--- config.mk ---
export PLATFORM = ihp-sg13g2
export DESIGN_NAME = bias_act
export DESIGN_NICKNAME = d
export VERILOG_FILES = /design/src/rtl/bias_act.sv
export SDC_FILE = /design/constraint.sdc
export NUM_CORES = 1
export LEC_CHECK = 0
export ABC_AREA = 1
export BUFFER_PORTS_ARGS = -buffer_cell sg13g2_buf_2
export CAP_MARGIN = 25
export CORE_MARGIN = 17
export CORE_UTILIZATION = 54
export CTS_BUF_LIST = sg13g2_buf_4 sg13g2_buf_8 sg13g2_buf_16
export CTS_CLUSTER_DIAMETER = 60
export DETAILED_ROUTE_END_ITERATION = 16
export GPL_ROUTABILITY_DRIVEN = 0
export HOLD_SLACK_MARGIN = 0.06
export PLACE_DENSITY = 0.79
export SETUP_SLACK_MARGIN = 0.02
export SLEW_MARGIN = 40
export SYNTH_ARGS = -nofsm -noshare
export SYNTH_HDL_FRONTEND = slang
export SYNTH_SLANG_ARGS = --single-unit
--- constraint.sdc ---
create_clock -name clk -period 1.6 [get_ports clk]
set_input_delay 0.16 -clock clk [delete_from_list [all_inputs] [get_ports clk]]
set_output_delay 0.16 -clock clk [all_outputs]
set_load 0.1 [all_outputs]
--- src/rtl/bias_act.sv ---
// Bias-add + saturate + optional ReLU stage behind a 4-slot input FIFO.
// Define BIAS_ACT_RELU_EN to clamp negative results to zero in the output stage.
module bias_act #(
    parameter int DATA_WIDTH    = 8,
    parameter int GROUP_SIZE    = 4,
    parameter int LOG_MAX_ITEMS = 16
) (
    input  logic                             clk,
    input  logic                             rst,
    input  logic                             configure,
    input  logic [LOG_MAX_ITEMS-1:0]         num_items,
    input  logic [GROUP_SIZE*DATA_WIDTH-1:0] bias,
    input  logic [GROUP_SIZE*DATA_WIDTH-1:0] data_in,
    input  logic                             valid_in,
    output logic                             avail_out,
    output logic [GROUP_SIZE*DATA_WIDTH-1:0] data_out,
    output logic                             valid_out,
    input  logic                             avail_in,
    output logic                             done
);
    localparam int WORD_W = GROUP_SIZE * DATA_WIDTH;
    localparam logic [DATA_WIDTH-1:0] SAT_MAX = {1'b0, {(DATA_WIDTH-1){1'b1}}};
    localparam logic [DATA_WIDTH-1:0] SAT_MIN = {1'b1, {(DATA_WIDTH-1){1'b0}}};
    localparam logic [LOG_MAX_ITEMS-1:0] CNT_ONE = LOG_MAX_ITEMS'(1);
    localparam logic [LOG_MAX_ITEMS-1:0] CNT_ZERO = '0;

    typedef enum logic [1:0] {IDLE, RUN, DRAIN} state_t;

    state_t                   state_q, state_d;
    logic [LOG_MAX_ITEMS-1:0] cnt_q, cnt_d;
    logic [WORD_W-1:0]        bias_q, bias_d;
    logic [WORD_W-1:0]        mem_q [4];
    logic [WORD_W-1:0]        mem_d [4];
    logic [1:0]               wr_ptr_q, wr_ptr_d;
    logic [1:0]               rd_ptr_q, rd_ptr_d;
    logic [2:0]               count_q, count_d;
    logic                     s1_v_q, s1_v_d;
    logic                     s2_v_q, s2_v_d;
    logic [WORD_W-1:0]        s1_data_q, s1_data_d;
    logic [WORD_W-1:0]        s2_data_q, s2_data_d;
    logic                     done_q, done_d;

    logic                     full, almost_full, empty;
    logic                     wr_en, issue;
    logic [WORD_W-1:0]        fifo_head;
    logic signed [DATA_WIDTH:0] sum [GROUP_SIZE];

    assign full        = (count_q == 3'd4);
    assign almost_full = (count_q == 3'd3);
    assign empty       = (count_q == 3'd0);
    assign wr_en       = valid_in & ~full;
    assign issue       = (state_q == RUN) & ~empty & avail_in;
    assign fifo_head   = mem_q[rd_ptr_q];

    assign avail_out = ~full & ~almost_full;
    assign data_out  = s2_data_q;
    assign valid_out = s2_v_q;
    assign done      = done_q;

    always_comb begin
        mem_d    = mem_q;
        wr_ptr_d = wr_ptr_q;
        rd_ptr_d = rd_ptr_q;
        if (wr_en) begin
            mem_d[wr_ptr_q] = data_in;
            wr_ptr_d        = wr_ptr_q + 2'd1;
        end
        if (issue) begin
            rd_ptr_d = rd_ptr_q + 2'd1;
        end
        count_d = count_q + 3'(wr_en) - 3'(issue);
    end

    // A configure pulse overrides whatever the current state would do, but the
    // FIFO and pipeline are left alone so in-flight words still drain out.
    always_comb begin
        state_d = state_q;
        cnt_d   = cnt_q;
        bias_d  = bias_q;
        done_d  = 1'b0;
        case (state_q)
            RUN: begin
                if (issue) begin
                    cnt_d = cnt_q - CNT_ONE;
                    if (cnt_q == CNT_ONE) begin
                        state_d = DRAIN;
                    end
                end
            end
            DRAIN: begin
                if (!s1_v_q && !s2_v_q) begin
                    state_d = IDLE;
                    done_d  = 1'b1;
                end
            end
            default: ;
        endcase
        if (configure) begin
            cnt_d   = num_items;
            bias_d  = bias;
            state_d = (num_items == CNT_ZERO) ? DRAIN : RUN;
            done_d  = 1'b0;
        end
    end

    // Stage 1: widen by one bit, add, then clamp when the two top bits disagree.
    always_comb begin
        s1_v_d    = issue;
        s1_data_d = s1_data_q;
        for (int i = 0; i < GROUP_SIZE; i++) begin
            sum[i] = $signed({fifo_head[i*DATA_WIDTH+DATA_WIDTH-1], fifo_head[i*DATA_WIDTH +: DATA_WIDTH]})
                   + $signed({bias_q[i*DATA_WIDTH+DATA_WIDTH-1], bias_q[i*DATA_WIDTH +: DATA_WIDTH]});
            if (issue) begin
                if (sum[i][DATA_WIDTH] != sum[i][DATA_WIDTH-1]) begin
                    s1_data_d[i*DATA_WIDTH +: DATA_WIDTH] = sum[i][DATA_WIDTH] ? SAT_MIN : SAT_MAX;
                end else begin
                    s1_data_d[i*DATA_WIDTH +: DATA_WIDTH] = sum[i][DATA_WIDTH-1:0];
                end
            end
        end
    end

    always_comb begin
        s2_v_d    = s1_v_q;
        s2_data_d = s2_data_q;
        if (s1_v_q) begin
            s2_data_d = s1_data_q;
`ifdef BIAS_ACT_RELU_EN
            for (int i = 0; i < GROUP_SIZE; i++) begin
                if (s1_data_q[i*DATA_WIDTH+DATA_WIDTH-1]) begin
                    s2_data_d[i*DATA_WIDTH +: DATA_WIDTH] = '0;
                end
            end
`endif
        end
    end

    always_ff @(posedge clk) begin
        if (!rst) begin
            state_q   <= IDLE;
            cnt_q     <= '0;
            bias_q    <= '0;
            for (int i = 0; i < 4; i++) begin
                mem_q[i] <= '0;
            end
            wr_ptr_q  <= '0;
            rd_ptr_q  <= '0;
            count_q   <= '0;
            s1_v_q    <= 1'b0;
            s2_v_q    <= 1'b0;
            s1_data_q <= '0;
            s2_data_q <= '0;
            done_q    <= 1'b0;
        end else begin
            state_q   <= state_d;
            cnt_q     <= cnt_d;
            bias_q    <= bias_d;
            mem_q     <= mem_d;
            wr_ptr_q  <= wr_ptr_d;
            rd_ptr_q  <= rd_ptr_d;
            count_q   <= count_d;
            s1_v_q    <= s1_v_d;
            s2_v_q    <= s2_v_d;
            s1_data_q <= s1_data_d;
            s2_data_q <= s2_data_d;
            done_q    <= done_d;
        end
    end

endmodule

==> run_summary.xml, run 1 <==
<?xml version="1.0" encoding="UTF-8"?>
<metrics>
  <group name="floorplanning">
    <metric name="placementRows" unit="">54</metric>
    <metric name="well_tap_count" unit="">0</metric>
    <metric name="initial_core_util" unit="">0.5523</metric>
    <metric name="core_area" unit="um^2">42330</metric>
    <metric name="overall_die_area" unit="um^2">58600</metric>
    <metric name="die_width" unit="um">242.1</metric>
    <metric name="top_level_ports" unit="">120</metric>
    <metric name="fp.dieH" unit="um">242.1</metric>
  </group>
  <group name="final_layout">
    <metric name="layout.core_utilization" unit="">0.7344</metric>
    <metric name="layout.nets" unit="">2292</metric>
    <metric name="drive_gt1_frac" unit="">0.1611</metric>
    <metric name="filler_cell_count" unit="">1811</metric>
    <metric name="syn2layout_area_growth" unit="%">32.97</metric>
    <metric name="antennaDiodeCount" unit="">0</metric>
    <metric name="final-instance-count-excl-fill" unit="">2222</metric>
  </group>
  <group name="place">
    <metric name="placed_cells_incl_taps" unit="">2049</metric>
    <metric name="portBuffers" unit="">119</metric>
    <metric name="place.detailed.hpwl" unit="um">36420</metric>
  </group>
  <group name="detailed_routing">
    <metric name="vias_per_cell" unit="">5.493</metric>
    <metric name="drc" unit="">0</metric>
    <metric name="detail-route-antenna-nets" unit="">0</metric>
    <metric name="dr_total_vias" unit="">12210</metric>
    <metric name="detail_route.iter0.violations" unit="">861</metric>
    <metric name="post_drt_wl_per_cell" unit="um">22.31</metric>
    <metric name="detail_route.first_pass.iterations" unit="">5</metric>
    <metric name="route.final.wire_length" unit="um">49570</metric>
  </group>
  <group name="timing">
    <metric name="timing.final.max_slew_violations" unit="">0</metric>
    <metric name="pins_over_their_fanout_limit" unit="">0</metric>
    <metric name="max_freq" unit="GHz">0.5750</metric>
    <metric name="relSlewSlack" unit="">0.8899</metric>
    <metric name="unrepaired_setup_endpoints_after_global_routing" unit="">true</metric>
    <metric name="setup_slack" unit="ns">-0.1391</metric>
    <metric name="layout_min_cycle_time" unit="ns">1.739</metric>
    <metric name="clock-skew-final" unit="ns">0.009251</metric>
    <metric name="hold_violations" unit="">0</metric>
    <metric name="worst_slew_pin_slew" unit="ns">0.2762</metric>
    <metric name="final.period_utilization" unit="">1.087</metric>
    <metric name="setup_violations" unit="">32</metric>
    <metric name="holdWs" unit="ns">0.08562</metric>
  </group>
  <group name="pwr">
    <metric name="sequential_cell_fraction_of_total_power" unit="">0.516</metric>
    <metric name="power.combinational.fraction" unit="">0.152</metric>
    <metric name="switchingPower" unit="W">0.003844</metric>
    <metric name="power.switching_fraction" unit="">0.2098</metric>
    <metric name="cell_internal_pwr" unit="W">0.01448</metric>
    <metric name="p_leak" unit="nW">939.9</metric>
    <metric name="power.density" unit="nW/um^2">589.4</metric>
    <metric name="power.share.clock" unit="">0.332</metric>
    <metric name="ir_worst_vdd" unit="uV">10350</metric>
  </group>
  <group name="status">
    <metric name="outcome" unit="">finished with violations</metric>
    <metric name="violations" unit="">setup timing</metric>
  </group>
  <group name="critical_path">
    <metric name="cpPeakStageDelay" unit="ns">0.23</metric>
    <metric name="timing.critical_path.fanout_max" unit="">7</metric>
    <metric name="worstRegToRegCells" unit="">17</metric>
    <metric name="worst-path-buf-inv" unit="">4</metric>
    <metric name="path_cells" unit="">inv_8 &gt; buf_8 &gt; buf_1 &gt; nand2_1 &gt; a22oi_1 &gt; xnor2_1 &gt; nand2_2 &gt; nand2_2 &gt; nand2_2 &gt; nand2_2 &gt; nand2_2 &gt; nand2_2 &gt; nand2_2 &gt; nand3_1 &gt; buf_4 &gt; nand2_1 &gt; a21oi_1</metric>
    <metric name="path_class" unit="">reg2reg</metric>
    <metric name="cpLargestDelayFamily" unit="">simple AND/OR/NAND/NOR gates</metric>
    <metric name="critPathSlowestCell" unit="">sg13g2_dfrbpq_2</metric>
    <metric name="crit_required" unit="ns">1.78</metric>
    <metric name="cpMostUsedCell" unit="">sg13g2_nand2_2</metric>
    <metric name="cp_data_arrival_time" unit="ns">1.92</metric>
    <metric name="critPathCaptureType" unit="">flip-flop</metric>
    <metric name="cp.depth" unit="">17</metric>
    <metric name="timing.critical_path.from_type" unit="">flip-flop</metric>
  </group>
  <group name="global_routing">
    <metric name="antenna_violations_before_repair" unit="">0</metric>
    <metric name="global_route_wire_length_before_repair" unit="um">77550</metric>
    <metric name="globalRouteTotalUtil" unit="">0.1101</metric>
    <metric name="first_global_vias" unit="">12080</metric>
    <metric name="largest_net_degree_at_the_start_of_global_routing" unit="">9</metric>
    <metric name="leftover_overflow_at_the_end_of_global_routing" unit="">0</metric>
  </group>
  <group name="yosys">
    <metric name="post-synth-top-count-cell" unit="">sg13g2_a21oi_1</metric>
    <metric name="synthesis.yosys.warnings" unit="">1</metric>
    <metric name="ys.flop_type" unit="">sg13g2_dfrbpq_1</metric>
    <metric name="number_of_library_cell_types_mapped_by_synthesis" unit="">31</metric>
    <metric name="synth_largest_area_cell" unit="">sg13g2_dfrbpq_1</metric>
    <metric name="area_share_of_the_largest_cell_type_after_synthesis" unit="">0.5281</metric>
    <metric name="average_cell_area_after_synthesis" unit="um^2">15.21</metric>
    <metric name="synthTopCellsByCount" unit="">286 x sg13g2_a21oi_1, 260 x sg13g2_o21ai_1, 252 x sg13g2_dfrbpq_1</metric>
    <metric name="ys_ff_latch" unit="">252</metric>
    <metric name="synth.cell_area" unit="um^2">23380</metric>
    <metric name="seq_total_area_yosys" unit="">0.5281</metric>
    <metric name="netlist_instances" unit="">1537</metric>
    <metric name="synth_area_leaders" unit="">sg13g2_dfrbpq_1 53%, sg13g2_a21oi_1 11%, sg13g2_o21ai_1 10%, sg13g2_inv_1 5.3%, sg13g2_nand2_1 4.3%</metric>
  </group>
  <group name="job">
    <metric name="maxCapViolCount" unit="">0</metric>
  </group>
  <group name="cts">
    <metric name="cts_inserted_buffers" unit="">43</metric>
    <metric name="clk_pin_slew" unit="ns">0.03</metric>
    <metric name="ctsLongestPathBuffers" unit="">3</metric>
    <metric name="cts_tree" unit="">built</metric>
    <metric name="clkLatencyLatePin" unit="ns">0.31</metric>
    <metric name="master_cell_of_the_clock_root_buffer" unit="">sg13g2_buf_8</metric>
    <metric name="ctsHtreeMaxLevel" unit="">3</metric>
    <metric name="numClockSinks" unit="">252</metric>
  </group>
  <group name="worst_hold_path">
    <metric name="worstHoldPathType" unit="">in2reg</metric>
    <metric name="min_delay_path_depth" unit="">3</metric>
  </group>
</metrics>
[placed cells by master (no fill, tap or decap), drive strengths merged]
cell | Yosys | layout
a21o | 3 | 3
a21oi | 291 | 291
a221oi | 1 | 1
a22oi | 32 | 32
and2 | 5 | 5
buf | 106 | 506
dfrbpq | 252 | 252
dlygate4sd3 | 0 | 24
inv | 233 | 243
nand2 | 172 | 172
nand2b | 19 | 19
nand3 | 38 | 38
nand4 | 2 | 2
nor2 | 42 | 42
nor2b | 9 | 9
nor3 | 10 | 10
nor4 | 8 | 8
o21ai | 260 | 260
or3 | 2 | 2
tiehi | 1 | 252
xnor2 | 30 | 30
xor2 | 21 | 21
[per-stage QoR]
stage               setup TNS (ns)  worst slack, ns  total power (W)  cell area (um^2)
floorplan                        0          0.07611          0.01108             25200
global placement            -1.575         -0.07649          0.01181             27450
detailed placement          -3.769          -0.1720          0.01191             27450
CTS                         -1.458         -0.08576          0.01814             30600
global route                -7.253          -0.2438          0.01889             31090
finish                      -3.578          -0.1391          0.01832             31090
[area by class of cell]
type,instances,area [um^2],share of cell area
inverters,233,1294,0.04162
repair buffers,480,4509,0.1450
clock buffers,50,2050,0.06595
clock inverters,10,67.13,0.002160
flip-flops and latches,252,12350,0.3974
multi-input cells,945,8985,0.2890
tie cells,252,1829,0.05883
[worst reg2reg max path: cells and delay by family (launching register included)]
| family | cells | stage delay (ns) |
|---|---|---|
| AO/OA/AOI/OAI | 2 | 0.25 |
| flip-flops | 1 | 0.23 |
| XOR/XNOR | 1 | 0.20 |
| buffers and inverters | 4 | 0.37 |
| AND/OR/NAND/NOR | 10 | 0.56 |
[power groups by stage]
| stage | Sequential [W] | Combinational, W | Clock (W) |
|---|---|---|---|
| finish | 0.00945 | 0.00279 | 0.00608 |
| global route | 0.00949 | 0.00306 | 0.00634 |
| CTS | 0.00945 | 0.00258 | 0.00611 |
| detailed placement | 0.00951 | 0.00240 | 0 |
| global placement | 0.00950 | 0.00232 | 0 |
| floorplan | 0.00959 | 0.00150 | 0 |
[routing by layer]
layer	up-vias	share of wire	GRT usage	wire, um
Metal4	4	0.046	0.001860	2267
Metal2	5449	0.53	0.2823	26360
Metal1	6380	-	-	-
Metal3	372	0.42	0.1683	20940
Metal5	-	0.00020	0	10
[worst paths after layout]
path | slack, ns | end | startpoint
setup reg to reg | -0.14 | s1_data_q[1]$_SDFFE_PN0P_ | rd_ptr_q[0]$_SDFFE_PN0P_
hold / removal | 0.09 | mem_q[78]$_SDFFE_PN0P_ | data_in[14]
setup / recovery | -0.14 | s1_data_q[1]$_SDFFE_PN0P_ | rd_ptr_q[0]$_SDFFE_PN0P_
hold reg to reg | 0.29 | mem_q[105]$_SDFFE_PN0P_ | mem_q[105]$_SDFFE_PN0P_
[registers in the layout (all words and copies together) (netlist names)]
signal and count:
cnt_q 16, done 1, bias_q 32, mem_q 128, rd_ptr_q 2, s1_v_q 1, state_q 2, count_q 3
wr_ptr_q 2, s1_data_q 32, data_out 32, valid_out 1
[kinds of logic (layout without fill, tap and decap cells)]
logic type      Yosys count  after routing  synth area share
flops                   252            252            0.5281
simple gates            307            307            0.1097
xor+xnor                 51             51           0.03167
buf+inv                 339            773           0.09810
compound gates          587            587            0.2321
other cells               1            252         0.0003105
[timing repair]
item,4_1_cts,5_1_grt
hold buffers,23,1
hold endpoints to repair,23,1
pin swaps,17,44
gates resized for setup,23,66
setup buffers,72,24
endpoints found under the setup margin,32,71
(Power assumes the default switching activity.)
==> run 2: changes to the inputs <==
--- a/config.mk
+++ b/config.mk
@@ -16,6 +16,7 @@
 export GPL_ROUTABILITY_DRIVEN = 0
 export HOLD_SLACK_MARGIN = 0.06
 export PLACE_DENSITY = 0.79
+export RECOVER_POWER = 50
 export SETUP_SLACK_MARGIN = 0.02
 export SLEW_MARGIN = 40
 export SYNTH_ARGS = -nofsm -noshare
==> run 2 against run 1 <==
  * The flow still finishes with violations (setup timing)
  * Maximum frequency about the same
  * First-iteration DRC count decreased by 7.8%
  * Die area unchanged
  * Critical endpoint is now s1_data_q[27]$_SDFFE_PN0P_
  * Power decreased by 0.11%
==> run_summary.xml, run 2 (synthesis gave the netlist of run 1 again) <==
<?xml version="1.0" encoding="UTF-8"?>
<metrics>
  <group name="status">
    <metric name="outcome" unit="">finished with violations</metric>
    <metric name="violations" unit="">setup timing</metric>
  </group>
  <group name="detailed_routing">
    <metric name="dr_total_vias" unit="">12170</metric>
    <metric name="post_drt_wl_per_cell" unit="um">22.29</metric>
    <metric name="detail_route.iter0.violations" unit="">794</metric>
    <metric name="route.final.wire_length" unit="um">49540</metric>
    <metric name="detail_route.first_pass.iterations" unit="">5</metric>
    <metric name="detail-route-antenna-nets" unit="">0</metric>
    <metric name="vias_per_cell" unit="">5.478</metric>
    <metric name="drc" unit="">0</metric>
  </group>
  <group name="critical_path">
    <metric name="worst-path-buf-inv" unit="">7</metric>
    <metric name="cpLargestDelayFamily" unit="">buffers and inverters</metric>
    <metric name="cpMostUsedCell" unit="">sg13g2_buf_1</metric>
    <metric name="timing.critical_path.from_type" unit="">flip-flop</metric>
    <metric name="cp.depth" unit="">16</metric>
    <metric name="critPathSlowestCell" unit="">sg13g2_dfrbpq_2</metric>
    <metric name="critPathCaptureType" unit="">flip-flop</metric>
    <metric name="path_cells" unit="">buf_4 &gt; nand2_1 &gt; nand3_1 &gt; nand3_1 &gt; o21ai_1 &gt; nand2_1 &gt; nand2_2 &gt; buf_1 &gt; buf_1 &gt; buf_1 &gt; buf_1 &gt; buf_1 &gt; buf_1 &gt; xor2_1 &gt; nand2_1 &gt; a21oi_1</metric>
    <metric name="path_class" unit="">reg2reg</metric>
    <metric name="crit_required" unit="ns">1.77</metric>
    <metric name="cp_data_arrival_time" unit="ns">1.91</metric>
    <metric name="cpPeakStageDelay" unit="ns">0.25</metric>
    <metric name="worstRegToRegCells" unit="">16</metric>
    <metric name="timing.critical_path.fanout_max" unit="">6</metric>
  </group>
  <group name="pwr">
    <metric name="power.switching_fraction" unit="">0.2102</metric>
    <metric name="sequential_cell_fraction_of_total_power" unit="">0.516</metric>
    <metric name="p_leak" unit="nW">939.5</metric>
    <metric name="power.share.clock" unit="">0.333</metric>
    <metric name="power.density" unit="nW/um^2">591.7</metric>
    <metric name="power.combinational.fraction" unit="">0.151</metric>
    <metric name="switchingPower" unit="W">0.003847</metric>
    <metric name="cell_internal_pwr" unit="W">0.01445</metric>
    <metric name="ir_worst_vdd" unit="uV">10340</metric>
  </group>
  <group name="floorplanning">
    <metric name="overall_die_area" unit="um^2">58600</metric>
    <metric name="fp.dieH" unit="um">242.1</metric>
    <metric name="placementRows" unit="">54</metric>
    <metric name="well_tap_count" unit="">0</metric>
    <metric name="die_width" unit="um">242.1</metric>
    <metric name="initial_core_util" unit="">0.5523</metric>
    <metric name="core_area" unit="um^2">42330</metric>
    <metric name="top_level_ports" unit="">120</metric>
  </group>
  <group name="cts">
    <metric name="cts_tree" unit="">built</metric>
    <metric name="ctsHtreeMaxLevel" unit="">3</metric>
    <metric name="ctsLongestPathBuffers" unit="">3</metric>
    <metric name="clkLatencyLatePin" unit="ns">0.31</metric>
    <metric name="master_cell_of_the_clock_root_buffer" unit="">sg13g2_buf_8</metric>
    <metric name="numClockSinks" unit="">252</metric>
    <metric name="clk_pin_slew" unit="ns">0.03</metric>
    <metric name="cts_inserted_buffers" unit="">43</metric>
  </group>
  <group name="timing">
    <metric name="worst_slew_pin_slew" unit="ns">0.4379</metric>
    <metric name="timing.final.max_slew_violations" unit="">0</metric>
    <metric name="unrepaired_setup_endpoints_after_global_routing" unit="">true</metric>
    <metric name="relSlewSlack" unit="">0.8254</metric>
    <metric name="final.period_utilization" unit="">1.087</metric>
    <metric name="setup_violations" unit="">32</metric>
    <metric name="setup_slack" unit="ns">-0.1394</metric>
    <metric name="holdWs" unit="ns">0.08468</metric>
    <metric name="pins_over_their_fanout_limit" unit="">0</metric>
    <metric name="layout_min_cycle_time" unit="ns">1.739</metric>
    <metric name="clock-skew-final" unit="ns">0.01018</metric>
    <metric name="max_freq" unit="GHz">0.5749</metric>
    <metric name="hold_violations" unit="">0</metric>
  </group>
  <group name="final_layout">
    <metric name="syn2layout_area_growth" unit="%">32.30</metric>
    <metric name="drive_gt1_frac" unit="">0.1377</metric>
    <metric name="final_design_area_no_fill" unit="um^2">30930</metric>
    <metric name="layout_common_cells" unit="">316 x sg13g2_buf_1, 265 x sg13g2_a21oi_1, 260 x sg13g2_o21ai_1, 252 x sg13g2_tiehi, 248 x sg13g2_dfrbpq_1</metric>
    <metric name="layout.cells.most_common" unit="">sg13g2_buf_1</metric>
    <metric name="layout.nets" unit="">2292</metric>
    <metric name="final-instance-count-excl-fill" unit="">2222</metric>
    <metric name="number_of_flip_flops_under_the_largest_register_name" unit="">128</metric>
    <metric name="antennaDiodeCount" unit="">0</metric>
    <metric name="most_flop_heavy_register" unit="">mem_q</metric>
  </group>
  <group name="global_routing">
    <metric name="first_global_vias" unit="">12080</metric>
    <metric name="largest_net_degree_at_the_start_of_global_routing" unit="">9</metric>
    <metric name="global_route_wire_length_before_repair" unit="um">77550</metric>
    <metric name="globalRouteTotalUtil" unit="">0.1101</metric>
    <metric name="leftover_overflow_at_the_end_of_global_routing" unit="">0</metric>
    <metric name="antenna_violations_before_repair" unit="">0</metric>
  </group>
  <group name="place">
    <metric name="portBuffers" unit="">119</metric>
    <metric name="place.detailed.hpwl" unit="um">36420</metric>
    <metric name="placed_cells_incl_taps" unit="">2049</metric>
    <metric name="postPlaceCellArea" unit="um^2">27450</metric>
  </group>
  <group name="job">
    <metric name="maxCapViolCount" unit="">0</metric>
  </group>
  <group name="worst_hold_path">
    <metric name="min_delay_path_depth" unit="">3</metric>
    <metric name="worstHoldPathType" unit="">in2reg</metric>
  </group>
</metrics>
## run 2: power by group through the flow
stage	combinational, W	clock (W)	sequential [W]
after floorplan	0.00150	0	0.00959
after global placement	0.00232	0	0.00950
after detailed placement	0.00240	0	0.00951
after CTS	0.00258	0.00611	0.00945
after global routing	0.00304	0.00634	0.00949
final	0.00276	0.00609	0.00945
## run 2: final timing paths
check	startpoint	endpoint	slack, ns
setup / recovery	rd_ptr_q[0]$_SDFFE_PN0P_	s1_data_q[27]$_SDFFE_PN0P_	-0.14
hold / removal	data_in[14]	mem_q[78]$_SDFFE_PN0P_	0.08
setup reg to reg	rd_ptr_q[0]$_SDFFE_PN0P_	s1_data_q[27]$_SDFFE_PN0P_	-0.14
hold reg to reg	mem_q[6]$_SDFFE_PN0P_	mem_q[6]$_SDFFE_PN0P_	0.29
## run 2: stage by stage
| step | util | power, W | setup slack [ns] | setup TNS [ns] |
|---|---|---|---|---|
| 4_1_cts | 0.7229 | 0.01814 | -0.08576 | -1.458 |
| 2_1_floorplan | - | 0.01108 | 0.07611 | 0 |
| 3_3_place_gp | 0.6486 | 0.01181 | -0.07649 | -1.575 |
| 6_report | 0.7308 | 0.01830 | -0.1394 | -3.525 |
| 3_5_place_dp | 0.6486 | 0.01191 | -0.1720 | -3.769 |
| 5_1_grt | 0.7308 | 0.01886 | -0.2439 | -7.783 |
## run 2: layer usage
metal / vias up / GRT usage / routed length [um] / part of all wire
Metal1: 6385 / - / - / -
Metal2: 5417 / 0.2823 / 26450 / 0.53
Metal3: 367 / 0.1683 / 20910 / 0.42
Metal4: 4 / 0.001860 / 2158 / 0.044
Metal5: - / 0 / 13 / 0.00026
## run 2: cell type report
cell class                 instances  area [um^2]
inverter                         233         1294
tie                              252         1829
fill                            1844        11400
clock inverter                    10        67.13
multi-input combinational        945         8978
sequential                       252        12350
clock buffer                      50         2050
timing repair buffer             480         4360
## run 2: worst min-delay path: cells and delay by family
family | cells | cell delay (ns)
buffers and inverters | 1 | 0.08
AO/OA/AOI/OAI | 2 | 0.12
## run 2: what timing repair did
item / in CTS / in global routing
endpoints found under the hold margin: 23 / 1
gates resized for setup: 23 / 66
hold buffers: 23 / 1
pin swaps: 17 / 44
endpoints found under the setup margin: 32 / 71
setup buffers: 72 / 24
==> run 3: changes to the inputs <==
--- a/config.mk
+++ b/config.mk
@@ -15,6 +15,7 @@
 export DETAILED_ROUTE_END_ITERATION = 16
 export GPL_ROUTABILITY_DRIVEN = 0
 export HOLD_SLACK_MARGIN = 0.06
+export MAX_ROUTING_LAYER = Metal4
 export PLACE_DENSITY = 0.79
 export RECOVER_POWER = 50
 export SETUP_SLACK_MARGIN = 0.02
==> run 3 against run 2 <==
  * The run still ends with setup timing unresolved
  * Sequential share of layout area about the same
  * Sequential power barely moved
  * Count of clock-buffer cells in the layout unchanged
  * Critical path type unchanged
  * Clock power about the same
  * Flip-flop and latch count did not move
  * Maximum frequency is 0.11% lower
  * Power is essentially flat
  * Design area hardly changed
  * Via count hardly changed
  * Non-clock buffer count rose by 3
  * Combinational power barely moved
  * Die area unchanged
==> run_summary.xml, run 3 (synthesis gave the netlist of run 1 again) <==
<?xml version="1.0" encoding="UTF-8"?>
<metrics>
  <group name="final_layout">
    <metric name="drive_gt1_frac" unit="">0.1371</metric>
    <metric name="syn2layout_area_growth" unit="%">32.36</metric>
    <metric name="number_of_flip_flops_under_the_largest_register_name" unit="">128</metric>
    <metric name="most_flop_heavy_register" unit="">mem_q</metric>
    <metric name="layout.nets" unit="">2295</metric>
    <metric name="layout_common_cells" unit="">319 x sg13g2_buf_1, 265 x sg13g2_a21oi_1, 260 x sg13g2_o21ai_1, 252 x sg13g2_tiehi, 248 x sg13g2_dfrbpq_1</metric>
    <metric name="layout.cells.most_common" unit="">sg13g2_buf_1</metric>
    <metric name="antennaDiodeCount" unit="">0</metric>
    <metric name="final-instance-count-excl-fill" unit="">2225</metric>
  </group>
  <group name="floorplanning">
    <metric name="overall_die_area" unit="um^2">58600</metric>
    <metric name="fp.dieH" unit="um">242.1</metric>
    <metric name="die_width" unit="um">242.1</metric>
    <metric name="initial_core_util" unit="">0.5523</metric>
    <metric name="placementRows" unit="">54</metric>
    <metric name="well_tap_count" unit="">0</metric>
    <metric name="top_level_ports" unit="">120</metric>
    <metric name="core_area" unit="um^2">42330</metric>
  </group>
  <group name="critical_path">
    <metric name="critPathCaptureType" unit="">flip-flop</metric>
    <metric name="rrSetupSlack" unit="ns">-0.14</metric>
    <metric name="r2r_start" unit="">rd_ptr_q[0]$_SDFFE_PN0P_</metric>
    <metric name="cpPeakStageDelay" unit="ns">0.25</metric>
    <metric name="cp_data_arrival_time" unit="ns">1.92</metric>
    <metric name="worstRegToRegCells" unit="">19</metric>
    <metric name="critPathSlowestCell" unit="">sg13g2_dfrbpq_2</metric>
    <metric name="path_class" unit="">reg2reg</metric>
    <metric name="timing.critical_path.from_type" unit="">flip-flop</metric>
    <metric name="crit_required" unit="ns">1.78</metric>
    <metric name="path_cells" unit="">buf_16 &gt; buf_16 &gt; nand2_2 &gt; nand3_1 &gt; nand3_1 &gt; o21ai_1 &gt; nand2_1 &gt; nand2_2 &gt; nand2_2 &gt; nand2_2 &gt; nand2_2 &gt; nand2_2 &gt; nand2_2 &gt; nand2_2 &gt; nand2_2 &gt; nand2_2 &gt; a21oi_2 &gt; buf_8 &gt; a21oi_2</metric>
    <metric name="cpMostUsedCell" unit="">sg13g2_nand2_2</metric>
    <metric name="timing.critical_path.fanout_max" unit="">8</metric>
    <metric name="critical_path.reg2reg.endpoint" unit="">s1_data_q[20]$_SDFFE_PN0P_</metric>
  </group>
  <group name="cts">
    <metric name="clk_pin_slew" unit="ns">0.03</metric>
    <metric name="cts_inserted_buffers" unit="">43</metric>
    <metric name="ctsHtreeMaxLevel" unit="">3</metric>
    <metric name="master_cell_of_the_clock_root_buffer" unit="">sg13g2_buf_8</metric>
    <metric name="cts_tree" unit="">built</metric>
    <metric name="clkLatencyLatePin" unit="ns">0.31</metric>
    <metric name="numClockSinks" unit="">252</metric>
    <metric name="ctsLongestPathBuffers" unit="">3</metric>
  </group>
  <group name="global_routing">
    <metric name="antenna_violations_before_repair" unit="">0</metric>
    <metric name="largest_net_degree_at_the_start_of_global_routing" unit="">9</metric>
    <metric name="first_global_vias" unit="">12180</metric>
    <metric name="leftover_overflow_at_the_end_of_global_routing" unit="">0</metric>
    <metric name="globalRouteTotalUtil" unit="">0.1522</metric>
    <metric name="global_route_wire_length_before_repair" unit="um">77780</metric>
  </group>
  <group name="timing">
    <metric name="worst_slew_pin_slew" unit="ns">0.4388</metric>
    <metric name="relSlewSlack" unit="">0.8250</metric>
    <metric name="clock-skew-final" unit="ns">0.008852</metric>
    <metric name="hold_violations" unit="">0</metric>
    <metric name="layout_min_cycle_time" unit="ns">1.741</metric>
    <metric name="final.period_utilization" unit="">1.088</metric>
    <metric name="pins_over_their_fanout_limit" unit="">0</metric>
    <metric name="setup_violations" unit="">33</metric>
    <metric name="setup_slack" unit="ns">-0.1413</metric>
    <metric name="unrepaired_setup_endpoints_after_global_routing" unit="">true</metric>
    <metric name="timing.final.max_slew_violations" unit="">0</metric>
    <metric name="holdWs" unit="ns">0.08523</metric>
    <metric name="max_freq" unit="GHz">0.5743</metric>
  </group>
  <group name="pwr">
    <metric name="power" unit="W">0.01829</metric>
    <metric name="power.density" unit="nW/um^2">591.2</metric>
    <metric name="p_leak" unit="nW">939.3</metric>
    <metric name="ir_worst_vdd" unit="uV">10400</metric>
  </group>
  <group name="detailed_routing">
    <metric name="detail-route-antenna-nets" unit="">0</metric>
    <metric name="detail_route.iter0.violations" unit="">903</metric>
    <metric name="post_drt_wl_per_cell" unit="um">22.27</metric>
    <metric name="route.final.wire_length" unit="um">49550</metric>
    <metric name="drc" unit="">0</metric>
    <metric name="vias_per_cell" unit="">5.471</metric>
    <metric name="dr_total_vias" unit="">12170</metric>
    <metric name="detail_route.first_pass.iterations" unit="">4</metric>
  </group>
  <group name="worst_hold_path">
    <metric name="worstHoldPathType" unit="">in2reg</metric>
    <metric name="min_delay_path_depth" unit="">3</metric>
    <metric name="min_from" unit="">bias[2]</metric>
    <metric name="worst_hold_path.endpoint" unit="">bias_q[2]$_SDFFE_PN0P_</metric>
  </group>
  <group name="job">
    <metric name="maxCapViolCount" unit="">0</metric>
  </group>
  <group name="place">
    <metric name="place.detailed.hpwl" unit="um">36420</metric>
    <metric name="placed_cells_incl_taps" unit="">2049</metric>
    <metric name="portBuffers" unit="">119</metric>
  </group>
  <group name="status">
    <metric name="outcome" unit="">finished with violations</metric>
    <metric name="violations" unit="">setup timing</metric>
  </group>
</metrics>
-- run 3: changes by cell type in the layout (fill, tap and decap cells not counted) --
cell,previous run,this run
sg13g2_buf_1,316,319
sg13g2_nor3_1,9,10
sg13g2_nor3_2,1,0
-- run 3: worst max path at each step --
stage                                   startpoint                          to  cells past startpoint
after floorplan           rd_ptr_q[0]$_SDFFE_PN0P_  s1_data_q[17]$_SDFFE_PN0P_                     19
after global placement    rd_ptr_q[0]$_SDFFE_PN0P_   s1_data_q[0]$_SDFFE_PN0P_                     18
after detailed placement  rd_ptr_q[0]$_SDFFE_PN0P_  s1_data_q[28]$_SDFFE_PN0P_                     19
after CTS                 rd_ptr_q[0]$_SDFFE_PN0P_   s1_data_q[9]$_SDFFE_PN0P_                     20
after global routing      rd_ptr_q[0]$_SDFFE_PN0P_  s1_data_q[10]$_SDFFE_PN0P_                     19
final                     rd_ptr_q[0]$_SDFFE_PN0P_  s1_data_q[20]$_SDFFE_PN0P_                     19
-- run 3: routing by layer --
| metal | vias up | wire, um | GRT usage |
|---|---|---|---|
| Metal4 | 0 | 2055 | 0.001860 |
| Metal5 | - | 0 | - |
| Metal2 | 5415 | 26650 | 0.2816 |
| Metal1 | 6393 | - | - |
| Metal3 | 366 | 20850 | 0.1687 |
-- run 3: per-stage QoR --
step | util | worst slack (ns) | setup TNS (ns) | cell area, um^2
after floorplan | - | 0.07611 | 0 | 25200
after global placement | 0.6486 | -0.07649 | -1.575 | 27450
after detailed placement | 0.6486 | -0.1720 | -3.769 | 27450
after CTS | 0.7229 | -0.08576 | -1.458 | 30600
after global routing | 0.7311 | -0.2439 | -8.175 | 30940
final | 0.7311 | -0.1413 | -3.578 | 30940
-- run 3: report_power, final --
part,switching [W],internal (W),total [W]
clock network,0.00198,0.00410,0.00608
logic,0.00168,0.00108,0.00276
registers,0.000180,0.00927,0.00945
total,0.00384,0.0145,0.0183
-- run 3: area by class of cell --
cell class                 count  area (um^2)
timing repair buffer         483         4382
tie                          252         1829
clock inverter                10        67.13
inverter                     233         1294
multi-input combinational    945         8970
fill                        1841        11380
sequential                   252        12350
clock buffer                  50         2050
-- run 3: critical path, delay by kind of cell (launching register included) --
kind,cells,cell delay (ns)
buf+inv,3,0.29
compound gates,3,0.31
simple gates,13,0.76
flops,1,0.25
-- run 3: repair_timing --
item	CTS	global route
resized for setup	23	66
hold buffers	23	1
setup endpoints to repair	32	71
pin swaps	17	43
setup buffers	72	27
hold endpoints to repair	23	1
